`src/rtl/ex_unit_seq.sv`:
```
// ex_unit_seq: RV32I/RV64I execute stage (ALU, branch/jump, AGU) plus an iterative
// shift-add multiplier. Define EX_DIV_EN to add the restoring divider (DIV/DIVU/REM/REMU).
module ex_unit_seq #(
  parameter int XLEN = 32
) (
  input  logic            CLK,
  input  logic            RST,
  input  logic            in_valid,
  output logic            in_ready,
  input  logic            kill,
  input  logic [6:0]      opcode,
  input  logic [2:0]      funct3,
  input  logic [6:0]      funct7,
  input  logic [XLEN-1:0] rs1_val,
  input  logic [XLEN-1:0] rs2_val,
  input  logic [XLEN-1:0] imm,
  input  logic [XLEN-1:0] pc,
  output logic            out_valid,
  output logic [XLEN-1:0] result,
  output logic            rd_we,
  output logic            br_taken,
  output logic [XLEN-1:0] br_target,
  output logic            illegal
);
  localparam int SHW = $clog2(XLEN);

  localparam logic [6:0] OPC_OP     = 7'b0110011;
  localparam logic [6:0] OPC_OPIMM  = 7'b0010011;
  localparam logic [6:0] OPC_LUI    = 7'b0110111;
  localparam logic [6:0] OPC_AUIPC  = 7'b0010111;
  localparam logic [6:0] OPC_JAL    = 7'b1101111;
  localparam logic [6:0] OPC_JALR   = 7'b1100111;
  localparam logic [6:0] OPC_BRANCH = 7'b1100011;
  localparam logic [6:0] OPC_LOAD   = 7'b0000011;
  localparam logic [6:0] OPC_STORE  = 7'b0100011;

`ifdef EX_DIV_EN
  typedef enum logic [1:0] {IDLE = 2'd0, MUL = 2'd1, DIV = 2'd2} state_t;
`else
  typedef enum logic [1:0] {IDLE = 2'd0, MUL = 2'd1} state_t;
`endif

  function automatic logic [XLEN-1:0] cneg(input logic [XLEN-1:0] v, input logic neg);
    return neg ? -v : v;
  endfunction

  function automatic logic [2*XLEN-1:0] cneg2(input logic [2*XLEN-1:0] v, input logic neg);
    return neg ? -v : v;
  endfunction

  function automatic logic lt_s(input logic signed [XLEN-1:0] a, input logic signed [XLEN-1:0] b);
    return a < b;
  endfunction

  state_t          state_p1, state_d;
  logic [SHW-1:0]  cnt_p1, cnt_d;
  logic [XLEN-1:0] acc_p1, lo_p1, opb_p1;
  logic            res_neg_p1, sel_hi_p1;

  logic accept, m_op, mul_start, div_start, multi_start;
  logic a_sgn, b_sgn, a_neg, b_neg, sel_hi_d, res_neg_d;

  assign in_ready    = (state_p1 == IDLE);
  assign accept      = in_valid & in_ready & ~kill;
  assign m_op        = (opcode == OPC_OP) && (funct7 == 7'b0000001);
  assign mul_start   = accept & m_op & ~funct3[2];
`ifdef EX_DIV_EN
  assign div_start   = accept & m_op & funct3[2];
`else
  assign div_start   = 1'b0;
`endif
  assign multi_start = mul_start | div_start;

  // Operand signedness per variant: MUL/MULH/MULHSU/MULHU, then DIV/DIVU/REM/REMU.
  assign a_sgn     = funct3[2] ? ~funct3[0] : (funct3[1:0] != 2'b11);
  assign b_sgn     = funct3[2] ? ~funct3[0] : ~funct3[1];
  assign sel_hi_d  = funct3[2] ? funct3[1]  : (funct3[1:0] != 2'b00);
  assign a_neg     = a_sgn & rs1_val[XLEN-1];
  assign b_neg     = b_sgn & rs2_val[XLEN-1];
  // A zero divisor must give an all-ones quotient regardless of dividend sign.
  assign res_neg_d = funct3[2] ? ((a_neg ^ b_neg) & (|rs2_val)) : (a_neg ^ b_neg);

  // Single-cycle ALU
  logic [XLEN-1:0]        op_b, alu_res, sra_res, addr_sum, jalr_sum;
  logic signed [XLEN-1:0] rs1_s;
  logic [SHW-1:0]         shamt;
  logic                   sub_en, op_legal;

  assign op_b     = (opcode == OPC_OP) ? rs2_val : imm;
  assign shamt    = op_b[SHW-1:0];
  assign rs1_s    = rs1_val;
  assign sra_res  = rs1_s >>> shamt;
  assign sub_en   = (opcode == OPC_OP) && funct7[5];
  assign op_legal = (funct7 == 7'b0000000) ||
                    ((funct7 == 7'b0100000) && ((funct3 == 3'b000) || (funct3 == 3'b101)));
  assign addr_sum = rs1_val + imm;
  assign jalr_sum = rs1_val + imm;

  always_comb begin
    alu_res = '0;
    case (funct3)
      3'b000:  alu_res = sub_en ? rs1_val - op_b : rs1_val + op_b;
      3'b001:  alu_res = rs1_val << shamt;
      3'b010:  alu_res = {{(XLEN-1){1'b0}}, lt_s(rs1_val, op_b)};
      3'b011:  alu_res = {{(XLEN-1){1'b0}}, rs1_val < op_b};
      3'b100:  alu_res = rs1_val ^ op_b;
      3'b101:  alu_res = funct7[5] ? sra_res : rs1_val >> shamt;
      3'b110:  alu_res = rs1_val | op_b;
      default: alu_res = rs1_val & op_b;
    endcase
  end

  // Multiplier step: add multiplicand when the low multiplier bit is set, then shift right.
  logic [XLEN:0]     mul_sum;
  logic [XLEN-1:0]   mul_acc_n, mul_lo_n, mul_res;
  logic [2*XLEN-1:0] mul_fin;

  assign mul_sum   = {1'b0, acc_p1} + (lo_p1[0] ? {1'b0, opb_p1} : '0);
  assign mul_acc_n = mul_sum[XLEN:1];
  assign mul_lo_n  = {mul_sum[0], lo_p1[XLEN-1:1]};
  assign mul_fin   = cneg2({mul_acc_n, mul_lo_n}, res_neg_p1);
  assign mul_res   = sel_hi_p1 ? mul_fin[2*XLEN-1:XLEN] : mul_fin[XLEN-1:0];

`ifdef EX_DIV_EN
  // Restoring divider step: shift in next dividend bit, subtract divisor if it fits.
  logic            rem_neg_p1, div_ge;
  logic [XLEN:0]   div_shift;
  logic [XLEN-1:0] div_diff, div_acc_n, div_lo_n, div_res;

  assign div_shift = {acc_p1, lo_p1[XLEN-1]};
  assign div_ge    = div_shift >= {1'b0, opb_p1};
  assign div_diff  = div_shift[XLEN-1:0] - opb_p1;
  assign div_acc_n = div_ge ? div_diff : div_shift[XLEN-1:0];
  assign div_lo_n  = {lo_p1[XLEN-2:0], div_ge};
  assign div_res   = sel_hi_p1 ? cneg(div_acc_n, rem_neg_p1) : cneg(div_lo_n, res_neg_p1);
`endif

  // FSM: state register
  always_ff @(posedge CLK) begin
    if (RST) begin
      state_p1 <= IDLE;
      cnt_p1   <= '0;
    end else begin
      state_p1 <= state_d;
      cnt_p1   <= cnt_d;
    end
  end

  // FSM: next state
  always_comb begin
    state_d = state_p1;
    cnt_d   = cnt_p1;
    case (state_p1)
      IDLE: begin
        if (mul_start) state_d = MUL;
`ifdef EX_DIV_EN
        if (div_start) state_d = DIV;
`endif
        if (multi_start) cnt_d = SHW'(XLEN-1);
      end
      default: begin
        cnt_d = cnt_p1 - SHW'(1);
        if (cnt_p1 == '0) state_d = IDLE;
      end
    endcase
    if (kill) begin
      state_d = IDLE;
      cnt_d   = '0;
    end
  end

  // FSM: completion outputs, registered below
  logic            done;
  logic [XLEN-1:0] res_d, tgt_d;
  logic            we_d, bt_d, ill_d;

  always_comb begin
    done  = 1'b0;
    res_d = '0;
    we_d  = 1'b0;
    bt_d  = 1'b0;
    tgt_d = br_target;
    ill_d = 1'b0;
    case (state_p1)
      IDLE: begin
        if (accept && !multi_start) begin
          done = 1'b1;
          case (opcode)
            OPC_OPIMM: begin res_d = alu_res; we_d = 1'b1; end
            OPC_OP: begin
              if (op_legal) begin
                res_d = alu_res;
                we_d  = 1'b1;
              end else begin
                ill_d = 1'b1;
              end
            end
            OPC_LUI:   begin res_d = imm;      we_d = 1'b1; end
            OPC_AUIPC: begin res_d = pc + imm; we_d = 1'b1; end
            OPC_JAL: begin
              res_d = pc + XLEN'(4);
              tgt_d = pc + imm;
              bt_d  = 1'b1;
              we_d  = 1'b1;
            end
            OPC_JALR: begin
              res_d = pc + XLEN'(4);
              tgt_d = {jalr_sum[XLEN-1:1], 1'b0};
              bt_d  = 1'b1;
              we_d  = 1'b1;
            end
            OPC_BRANCH: begin
              tgt_d = pc + imm;
              case (funct3)
                3'b000:  bt_d = (rs1_val == rs2_val);
                3'b001:  bt_d = (rs1_val != rs2_val);
                3'b100:  bt_d = lt_s(rs1_val, rs2_val);
                3'b101:  bt_d = ~lt_s(rs1_val, rs2_val);
                3'b110:  bt_d = (rs1_val < rs2_val);
                3'b111:  bt_d = (rs1_val >= rs2_val);
                default: ill_d = 1'b1;
              endcase
            end
            OPC_LOAD:  begin res_d = addr_sum; we_d = 1'b1; end
            OPC_STORE: res_d = addr_sum;
            default:   ill_d = 1'b1;
          endcase
        end
      end
      MUL: begin
        if (cnt_p1 == '0) begin
          done  = 1'b1;
          res_d = mul_res;
          we_d  = 1'b1;
        end
      end
`ifdef EX_DIV_EN
      DIV: begin
        if (cnt_p1 == '0) begin
          done  = 1'b1;
          res_d = div_res;
          we_d  = 1'b1;
        end
      end
`endif
      default: ;
    endcase
  end

  // Iteration registers
  always_ff @(posedge CLK) begin
    if (state_p1 == IDLE) begin
      if (multi_start) begin
        acc_p1     <= '0;
        lo_p1      <= cneg(rs1_val, a_neg);
        opb_p1     <= cneg(rs2_val, b_neg);
        res_neg_p1 <= res_neg_d;
        sel_hi_p1  <= sel_hi_d;
`ifdef EX_DIV_EN
        rem_neg_p1 <= a_neg;
`endif
      end
    end else if (state_p1 == MUL) begin
      acc_p1 <= mul_acc_n;
      lo_p1  <= mul_lo_n;
    end
`ifdef EX_DIV_EN
    else if (state_p1 == DIV) begin
      acc_p1 <= div_acc_n;
      lo_p1  <= div_lo_n;
    end
`endif
  end

  // Output stage
  always_ff @(posedge CLK) begin
    if (RST) begin
      out_valid <= 1'b0;
      result    <= '0;
      rd_we     <= 1'b0;
      br_taken  <= 1'b0;
      br_target <= '0;
      illegal   <= 1'b0;
    end else if (kill) begin
      out_valid <= 1'b0;
    end else begin
      out_valid <= done;
      if (done) begin
        result    <= res_d;
        rd_we     <= we_d;
        br_taken  <= bt_d;
        br_target <= tgt_d;
        illegal   <= ill_d;
      end
    end
  end

endmodule

```
`config.mk`:
```
export PLATFORM = ihp-sg13g2
export DESIGN_NAME = ex_unit_seq
export DESIGN_NICKNAME = d
export VERILOG_FILES = /design/src/rtl/ex_unit_seq.sv
export SDC_FILE = /design/constraint.sdc
export NUM_CORES = 1
export LEC_CHECK = 0
export BUFFER_PORTS_ARGS = -buffer_cell sg13g2_buf_2
export CELL_PAD_IN_SITES_DETAIL_PLACEMENT = 2
export CELL_PAD_IN_SITES_GLOBAL_PLACEMENT = 2
export CORE_AREA = 18 18 295 505
export DETAILED_ROUTE_END_ITERATION = 10
export DIE_AREA = 0 0 313 523
export PLACE_DENSITY_LB_ADDON = 0.1
export SYNTH_ARGS = -nofsm -noshare
export SYNTH_HDL_FRONTEND = slang
export SYNTH_SLANG_ARGS = --single-unit
```
`constraint.sdc`:
```
create_clock -name CLK -period 4.15 [get_ports CLK]
set_clock_uncertainty 0.1 [all_clocks]
set_input_delay 0.6225 -clock CLK [delete_from_list [all_inputs] [get_ports CLK]]
set_output_delay 0.6225 -clock CLK [all_outputs]
set_load 0.05 [all_outputs]
```
# --- After elaboration in Yosys (flattened, before gate mapping) ---
# Index checks and enable logic that the tools add are counted.
totals:
  reg_bits: 173
  in_bits: 149
  output_inout_bits: 69
  elab_cells: 144
classes:
  add_sub_neg: 10
  order_cmp: 5
  eq_ne: 23
  shifts: 3
  mux: 46
  bitwise_logic: 16
  reduce_logical: 28
op_table:
  columns: ["op", "count"]
  rows:
  - ["$mux W32", 16]
  - ["$pmux W32 S7", 1]
  - ["$pmux W32 S6", 1]
  - ["$lt A32 B32 Y1", 4]
  - ["$pmux W32 S2", 2]
  - ["$add A32 B32 Y32", 3]
  - ["$mux W64", 1]
  - ["$neg A32 Y32", 2]
  - ["$neg A64 Y64", 1]
  - ["$add A32 B32 Y33", 1]
  - ["$add A32 B3 Y32 const B", 1]
  - ["$and A32 B32 Y32", 1]
  - ["$eq A32 B32 Y1", 1]
  - ["$ge A32 B32 Y1", 1]
  - ["$ne A32 B32 Y1", 1]
  - ["$or A32 B32 Y32", 1]
  - ["$reduce_or A32 Y1", 1]
  - ["$shl A32 B5 Y32", 1]
  - ["$shr A32 B5 Y32", 1]
  - ["$sshr A32 B5 Y32", 1]
  - ["$sub A32 B32 Y32", 1]
  - ["$xor A32 B32 Y32", 1]
  - ["$eq A7 B6 Y1 const B", 4]
  - ["$eq A7 B7 Y1 const B", 3]
  - ["other kinds (32)", 80]

# --- Longest topological paths before layout ---
# Gate-level depths: netlist of run 1.
logic_depth:
  ltp_word: 10
  depth_mapped: 30
  depth_no_buf: 19

# --- Worst setup path before layout of run 1 ---
# Ideal clock, no wire load.
synth_path:
  path_kind: "input-to-reg"
  start: "in opcode[3]"
  end: "reg result[31]"
  setup_ps: 138
  arrival_time_ps: 3576
  required_ps: 3912
  slack_ps: 336
  path_stages: 27
  path_buffers: 8
  path_cell_list: "buf_4 nand3b_1 buf_4 nor4_2 buf_4 mux2_1 buf_2 buf_1 a22oi_1 nand3_1 a221oi_1 nor4_2 nor4_2 o21ai_1 buf_4 a221oi_1 o21ai_1 a22oi_1 buf_4 a21oi_1 o21ai_1 buf_2 a21oi_1 o21ai_1 a21o_1 nand3_1 a221oi_1"
synth_between:
  elab_chain_len: 9
  word_cells_on_any_way: 35
  classes_between: "add/sub (2); eq/ne (8); shift (3); mux (10); bitwise (5); reduce/logical (7)"
synth_lines:
  columns: ["element", "line", "source"]
  rows:
  - ["start: declaration", "11", "input logic [6:0] opcode,"]
  - ["$eq A7 B6 Y1", null, null]
  - ["$mux W32 or $logic_and A1 B1 Y1 (tied branches)", "89, 65", null]
  - ["$add A32 B32 Y32 (tied with other cells)", "102", "3'b000: alu_res = sub_en ? rs1_val - op_b : rs1_val + op_b;"]
  - ["$mux W32 (tied with other cells)", "102", null]
  - ["$pmux W32 S7 or $logic_not A1 Y1 (tied branches)", "101, 186", null]
  - ["$mux W32 or $logic_and A1 B1 Y1 (tied branches)", "191, 186", null]
  - ["$pmux W32 S6 or $mux W1 (tied branches)", "188, 186", null]
  - ["$mux W32 or $pmux W1 S2 (tied branches)", "186, 184", null]
  - ["$pmux W32 S2 or $reduce_and A2 Y1 (tied branches)", null, null]
  - ["end signal: assignment", "289", "result <= res_d;"]
  - ["end: declaration", "19", "output logic [XLEN-1:0] result,"]
# Several ways; a longest one is shown, not always the timed one.
# A chain may end at the register's enable or synchronous reset.

# --- Worst setup path after layout of run 1 ---
layout_path:
  start: "in opcode[3]"
  end: "reg result[30]"
# The elaborated chain is that of the path after synthesis.

==> reports/results.tsv, run 1 <==
metric	value	unit
Critical Path AT	4.17	ns
final WL	209000	um
Mapped Area	0.0505	mm2
sequential area share after synthesis	16.7	%
drt drc	0	
Max-slew headroom	70.9	%
PwrDens	107	mW/mm2
Initial Util	37.8	%
vias in the first global route	33900	
CTS Sinks	172	
smallest setup slack after layout	0.0199	ns
clock latency on the worst-skew pair	0.27	ns
Via density	6.77	
Worst Tran Pin Value	0.729	ns
max-fanout violation count	0	
minimum clock period	4.13	ns
period utilisation layout	99.5	%
RD Place Congestion	0.621	
Die Wd	313	um
max cap viols	0	
# hold bufs at CTS	0	
initial drt markers	3012	
Tapcell Cnt	0	
worst hold slack	0.193	ns
DR WL/cell	40.0	um
dpl hpwl	181000	um
largest net degree at the start of global routing	9	
core area	0.134	mm2
slowest stage cell, crit path	nor4_2	
Yosys warnings	1	
global-route wire length before repair	292000	um
Die ar.	0.164	mm2
Final Instance Area	0.0582	mm2
Setup WS pre-CTS	-0.467	ns
count of cell types in the netlist	38	
final net count	5365	
outcome	finished, final reports clean	
Worst setup SP type	primary input	
Max VDD drop	6.89	mV
type of the worst setup path	in -> reg	
CP endpoint kind	flop	
TritonCTS clock tree	built	
ANT nets after route	0	
die height	523	um
Area Overhead vs Synth	15.2	%
DR vias	35400	
Pleak	4800	nW
port bufs	217	
routed wl Metal4	19400	um
I/O pins	218	
TritonCTS Buffers	41	
htree depth	5	
Clock Path Buffers	3	
final setup fails	0	
Fin. Hold Viols	0	
root buffer cell	buf_16	
unrepaired setup endpoints after global routing	true	
Slew Viols, Final	0	
TritonRoute pass-1 iters	5	
Achievable Freq	0.242	GHz
crit path max fanout	8	
share of post-route cells with drive strength above 1	8.79	%
Antenna Cells	0	
WP data required	4.19	ns
Mapped Avg Cell Area	11.2	um2
wire length on Metal3	80800	um
total track usage	16.1	%
clock slew at reported path FFs	0.02	ns
HP Class	reg -> reg	
FP Rows	128	
Slowest Stage Delay on Critical Path	0.21	ns
#FFs+latches synth	172	
wire length on Metal2	109000	um
Fillers	9897	
initial antenna violation count	1	
CP most frequent cell	o21ai_1	
placed cell areas	0.0555	mm2
Mapped Cells	4527	
grt total ovfl	0	
[routing by layer]
layer	up-vias	global-route usage, %	part of all wire, %
Metal5	-	0	0.11
Metal2	17000	42.6	52
Metal1	16800	-	-
Metal3	1662	21.7	39
Metal4	26	2.39	9.3
[cell usage after synthesis]
master	count	area share [%]
xor2_1	113	3.2
and3_2	1	0.025
and2_1	70	1.3
buf_1	522	7.5
a221oi_1	132	3.8
nor3_2	7	0.23
mux4_1	1	0.075
and3_1	32	0.80
nand4_1	31	0.67
or4_1	9	0.26
mux2_1	140	5.0
a21o_1	69	1.7
o21ai_1	548	9.8
nand2b_1	66	1.2
inv_1	138	1.5
tiehi	1	0.014
nor2_1	496	7.1
xnor2_1	311	8.9
nor4_2	7	0.30
nor2b_2	1	0.025
a22oi_1	150	3.2
nor3_1	125	2.2
nor2_2	3	0.065
dfrbpq_1	172	17
nand3_1	156	2.8
or2_1	30	0.54
nor2b_1	89	1.6
nor4_1	34	0.73
a21oi_1	416	7.5
nand2b_2	1	0.029
inv_2	5	0.072
buf_2	91	1.6
or3_1	19	0.48
buf_4	42	1.2
nand3b_1	18	0.45
and4_1	12	0.34
buf_8	6	0.28
nand2_1	463	6.6
[timing repair]
item,in CTS,in global routing
resized for setup,5,49
setup buffers,5,40
pin swaps,9,50
endpoints found under the setup margin,8,17
endpoints found under the hold margin,0,0
[per-stage QoR]
step                      utilization [%]  std cells  setup TNS [ns]  total power [mW]
final                                43.5       5234               0              6.24
after global routing                 43.5       5234          -0.732              6.47
after global placement               41.5       5133           -2.76              4.05
after floorplan                         -       4698               0              3.33
after CTS                            43.0       5199               0              6.19
after detailed placement             41.5       5133           -4.39              4.09
[critical path, delay by kind of cell]
family          cells  cell delay, ns
compound gates      8            0.78
xor+xnor            2            0.20
buf+inv            12            1.21
mux                 1            0.17
simple gates        8            1.18
[path summary, 6_finish.rpt]
check                from      endpoint  slack (ns)  cells after the start
max             opcode[3]    result[30]        0.02                     31
min          br_target[0]  br_target[0]        0.19                      2
max reg2reg      lo_p1[0]    result[28]        0.21                     24
min reg2reg  br_target[0]  br_target[0]        0.19                      2
[flip-flops by register name (all words and copies together) (netlist names)]
name        flops
acc_p1         32
br_target      32
lo_p1          32
opb_p1         32
result         32
cnt_p1          5
br_taken        1
illegal         1
out_valid       1
rd_we           1
res_neg_p1      1
sel_hi_p1       1
state_p1        1
[power by group]
| group | switching, mW | internal (mW) | total, mW |
|---|---|---|---|
| combinational | 1.24 | 0.658 | 1.89 |
| sequential | 0.0140 | 2.23 | 2.25 |
| clock | 0.646 | 1.45 | 2.10 |
| total | 1.90 | 4.34 | 6.24 |
[logic make-up after synthesis]
| group | Yosys count | share of synthesized area [%] |
|---|---|---|
| AND/OR/NAND/NOR | 1670 | 27.8 |
| AO/OA/AOI/OAI | 1315 | 26.1 |
| buffers and inverters | 804 | 12.2 |
| XOR/XNOR | 424 | 12.2 |
| flip-flops | 172 | 16.7 |
| multiplexers | 141 | 5.10 |
| other | 1 | 0.0144 |
[layout make-up]
type / instances / area (um2) / share of cell area, %
Clock buffer: 41 / 1860 / 3.19
Clock inverter: 20 / 109 / 0.187
Inverter: 143 / 787 / 1.35
Multi-Input combinational cell: 3550 / 36100 / 62.1
Sequential cell: 172 / 8430 / 14.5
Tie cell: 172 / 1250 / 2.14
Timing Repair Buffer: 1136 / 9650 / 16.6
[placed cells by master (no fill, tap or decap), types with 156 or more instances in the layout]
| master | synthesis | final |
|---|---|---|
| o21ai_1 | 548 | 548 |
| xnor2_1 | 311 | 311 |
| nor2_1 | 496 | 493 |
| a21oi_1 | 416 | 405 |
| dfrbpq_1 | 172 | 170 |
| inv_1 | 138 | 158 |
| nand3_1 | 156 | 156 |
| buf_1 | 522 | 774 |
| nand2_1 | 463 | 459 |
| buf_2 | 91 | 300 |
| tiehi | 1 | 172 |
(Power assumes the default switching activity.)
==> run 2, diff against run 1 <==
- CORE_AREA: 18 18 295 505 -> 18 18 384 387
- DIE_AREA: 0 0 313 523 -> 0 0 402 405
- PLACE_DENSITY: default -> 0.82
- PLACE_DENSITY_LB_ADDON: 0.1 -> default
==> reports/results.tsv, run 2 (synthesis results as in run 1) <==
metric	value	unit
outcome	finished, violations left	
violations in the final reports	max-fanout violations	
CTS Sinks	172	
Slew Viols, Final	0	
Tapcell Cnt	0	
Slowest Stage Delay on Critical Path	0.24	ns
max-fanout violation count	1	
Setup TNS	0	ns
die height	405	um
CP most frequent cell	buf_2	
final net count	5184	
Fin. Hold Viols	0	
slowest stage cell, crit path	nor4_2	
Worst setup SP type	primary input	
final WL	212000	um
fin cells	5045	
Via density	7.11	
placed cell areas	0.0540	mm2
crit path to	result[30]	
CP endpoint kind	flop	
vias in the first global route	35300	
PwrDens	115	mW/mm2
largest net degree at the start of global routing	17	
Reg2Reg Depth	22	
ANT nets after route	0	
Area Overhead vs Synth	11.9	%
Fillers	9863	
smallest setup slack after layout	0.114	ns
Initial Util	37.7	%
DR WL/cell	42.0	um
most frequent cells in the layout	buf_1 (617), o21ai_1 (548), nor2_1 (496), nand2_1 (463), a21oi_1 (412)	
HP Class	reg -> reg	
crit path max fanout	6	
reg2reg start	lo_p1[3]	
period utilisation layout	97.2	%
Max-slew headroom	74.9	%
core area	0.134	mm2
minimum clock period	4.04	ns
dpl hpwl	177000	um
Final Instance Area	0.0566	mm2
FP Rows	97	
Setup WS pre-CTS	-0.429	ns
RD Place Congestion	0.657	
type of the worst setup path	in -> reg	
Pwr Total	6.52	mW
wire length on Metal2	103000	um
Max VDD drop	8.25	mV
Pleak	4940	nW
WP data required	4.23	ns
initial antenna violation count	0	
FF-to-FF End	result[31]	
port bufs	217	
Antenna Cells	0	
drt drc	0	
commonest non-fill, non-tap cell in the layout	buf_1	
share of post-route cells with drive strength above 1	8.23	%
Clock Path Buffers	3	
Worst Tran Pin Value	0.630	ns
DR vias	35900	
TritonCTS clock tree	built	
grt total ovfl	0	
initial drt markers	3265	
worst hold slack	0.199	ns
root buffer cell	buf_16	
Reg2Reg Setup Slack	0.17	ns
placed cells	4967	
htree depth	5	
wire length on Metal3	88100	um
max cap viols	0	
clock latency on the worst-skew pair	0.31	ns
final setup fails	0	
Finished Core Util	42.2	%
CP Launch Point	opcode[3]	
global-route wire length before repair	299000	um
I/O pins	218	
TritonCTS Buffers	49	
routed wl Metal4	17800	um
TritonRoute pass-1 iters	5	
hold path start	br_target[7]	
Achievable Freq	0.248	GHz
Die ar.	0.163	mm2
clock slew at reported path FFs	0.02	ns
Critical Path AT	4.11	ns
total track usage	16.4	%
Die Wd	402	um
[run 2: changes by cell type in the layout (fill, tap and decap cells not counted), moves of 7 or more]
cell	previous run	this run
buf_2	300	291
buf_1	774	617
a21oi_1	405	412
buf_8	21	13
a21oi_2	11	4
buf_4	34	26
inv_1	158	150
[run 2: how the worst min path moves through the flow]
stage	endpoint	slack, ns	cells past startpoint
finish	br_target[7]	0.20	2
floorplan	opb_p1[3]	0.17	2
detailed placement	br_target[31]	0.19	2
global placement	br_target[31]	0.18	2
CTS	br_target[7]	0.20	2
global route	br_target[7]	0.22	2
[run 2: repair_timing]
action                     CTS  global route
hold buffers                 0             0
setup buffers                0            17
resized for setup            1            16
pin swaps                    0            20
setup endpoints to repair    2            16
[run 2: per-layer routing]
metal | part of all wire, % | vias to the layer above | track usage (%)
Metal5 | 1.1 | - | 0.426
Metal4 | 8.4 | 114 | 1.64
Metal3 | 42 | 1886 | 24.6
Metal2 | 49 | 17500 | 40.2
Metal1 | - | 16300 | -
[run 2: worst max-delay path, delay by kind of cell]
| kind | cells | cell delay, ns |
|---|---|---|
| buf+inv | 6 | 0.76 |
| compound gates | 7 | 0.86 |
| mux | 1 | 0.20 |
| simple gates | 10 | 1.56 |
| xor+xnor | 1 | 0.09 |
[run 2: area by class of cell]
type | count | area (um2) | share of cell area, %
Multi-Input combinational cell | 3550 | 36000 | 63.7
Clock inverter | 12 | 65.3 | 0.115
Clock buffer | 49 | 2220 | 3.93
Timing Repair Buffer | 947 | 7800 | 13.8
Inverter | 143 | 787 | 1.39
Sequential cell | 172 | 8430 | 14.9
Tie cell | 172 | 1250 | 2.21
[run 2: report_power, final]
part | switching (mW) | internal [mW]
clock network | 0.750 | 1.72
logic | 1.20 | 0.598
registers | 0.0124 | 2.23
total | 1.96 | 4.55
==> run 3, diff against run 2 <==
- RECOVER_POWER: default -> 50
==> reports/results.tsv, run 3 (synthesis results as in run 1) <==
metric	value	unit
Fin. Hold Viols	0	
Initial Util	37.7	%
NetSw	1.96	mW
DR WL/cell	41.9	um
worst hold slack	0.199	ns
Int Pwr	4.55	mW
clock latency on the worst-skew pair	0.32	ns
Worst setup SP type	primary input	
Tapcell Cnt	0	
FP Rows	97	
largest net degree at the start of global routing	17	
clock slew at reported path FFs	0.02	ns
grt total ovfl	0	
die height	405	um
drt drc	0	
Clk pwr share	38.0	%
Achievable Freq	0.248	GHz
WP data required	4.23	ns
switch share	30.1	%
Max-slew headroom	74.1	%
Gate power share	27.6	%
RD Place Congestion	0.657	
routed wl Metal4	17900	um
commonest non-fill, non-tap cell in the layout	buf_1	
max cap viols	0	
Via density	7.11	
total track usage	16.4	%
wire length on Metal2	103000	um
PwrDens	115	mW/mm2
share of power burned in registers	34.5	%
final setup fails	0	
Worst Tran Pin Value	0.649	ns
Pleak	4940	nW
violations in the final reports	max-fanout violations	
global-route wire length before repair	299000	um
Setup TNS	0	ns
TritonCTS clock tree	built	
crit path max fanout	6	
Area Overhead vs Synth	11.6	%
slowest stage cell, crit path	nor4_2	
Largest delay share family, worst path	simple AND/OR/NAND/NOR gates	
initial antenna violation count	0	
share of post-route cells with drive strength above 1	6.74	%
minimum clock period	4.04	ns
outcome	finished, violations left	
ANT nets after route	0	
WP buf/inv	6	
htree depth	5	
Reg area	0.00843	mm2
Slowest Stage Delay on Critical Path	0.24	ns
initial drt markers	3298	
CP endpoint kind	flop	
HP Class	reg -> reg	
vias in the first global route	35300	
TritonRoute pass-1 iters	5	
Max VDD drop	8.34	mV
Die ar.	0.163	mm2
Critical Path AT	4.12	ns
dpl hpwl	177000	um
Finished Core Util	42.1	%
final WL	211000	um
# hold bufs at CTS	0	
wire length on Metal3	88000	um
Antenna Cells	0	
root buffer cell	buf_16	
DR vias	35900	
Fillers	9894	
type of the worst setup path	in -> reg	
port bufs	217	
grt peak-use layer	Metal2	
final net count	5184	
Clock Path Buffers	3	
max-fanout violation count	1	
I/O pins	218	
period utilisation layout	97.3	%
core area	0.134	mm2
GR Layer Usage Metal4	1.64	%
Metal3 Usage GRT	24.6	%
TritonCTS Buffers	49	
Die Wd	402	um
CTS Sinks	172	
most frequent cells in the layout	buf_1 (692), o21ai_1 (548), nor2_1 (496), nand2_1 (463), a21oi_1 (412)	
Metal2 usage	40.2	%
area occupied by multi-input gates	0.0360	mm2
Slew Viols, Final	0	
-- run 3: cell types whose count changed in the layout (fill, tap and decap cells not counted) --
| cell | delta |
|---|---|
| buf_1 | +75 |
| buf_2 | -72 |
| buf_4 | -3 |
-- run 3: through the flow --
stage	instances	setup WS [ns]	power [mW]	cell area (um2)
global placement	4966	-0.291	3.93	54000
global route	5045	-0.0347	6.71	56400
floorplan	4698	0.336	3.33	51800
detailed placement	4967	-0.429	3.98	54000
CTS	5028	0.0864	6.45	56300
finish	5045	0.112	6.51	56400
-- run 3: cell type report --
cell class              instances  area share [%]
multi-input cells            3550            63.8
clock buffers                  49            3.94
flip-flops and latches        172            14.9
clock inverters                12           0.116
tie cells                     172            2.21
inverters                     143            1.40
repair buffers                947            13.6
-- run 3: repair_timing --
action                     CTS  global route
setup buffers                0            17
gates resized for setup      1            16
hold endpoints to repair     0             0
setup endpoints to repair    2            16
pin swaps                    0            20
-- run 3: path summary, 6_finish.rpt --
| kind | from | end | slack (ns) | depth (start not counted) |
|---|---|---|---|---|
| max | opcode[3] | result[30] | 0.11 | 25 |
| min | br_target[7] | br_target[7] | 0.20 | 2 |
| max reg2reg | lo_p1[3] | result[31] | 0.16 | 22 |
| min reg2reg | br_target[7] | br_target[7] | 0.20 | 2 |
-- run 3: worst min-delay path: cells and delay by family (launching register included) --
kind / cells / cell delay [ns]
and+or+nand+nor: 1 / 0.04
DFF: 1 / 0.17
AOI/OAI and AO/OA: 1 / 0.05
-- run 3: power by group through the flow --
stage	Combinational [mW]	Sequential, mW	Clock [mW]
global route	1.91	2.25	2.55
floorplan	1.05	2.28	0
finish	1.79	2.25	2.47
CTS	1.74	2.25	2.47
detailed placement	1.72	2.26	0
global placement	1.67	2.26	0
-- run 3: metal layers --
layer | vias up | share of wire (%)
Metal1 | 16300 | -
Metal4 | 107 | 8.5
Metal2 | 17500 | 49
Metal3 | 1904 | 42
Metal5 | - | 1.0
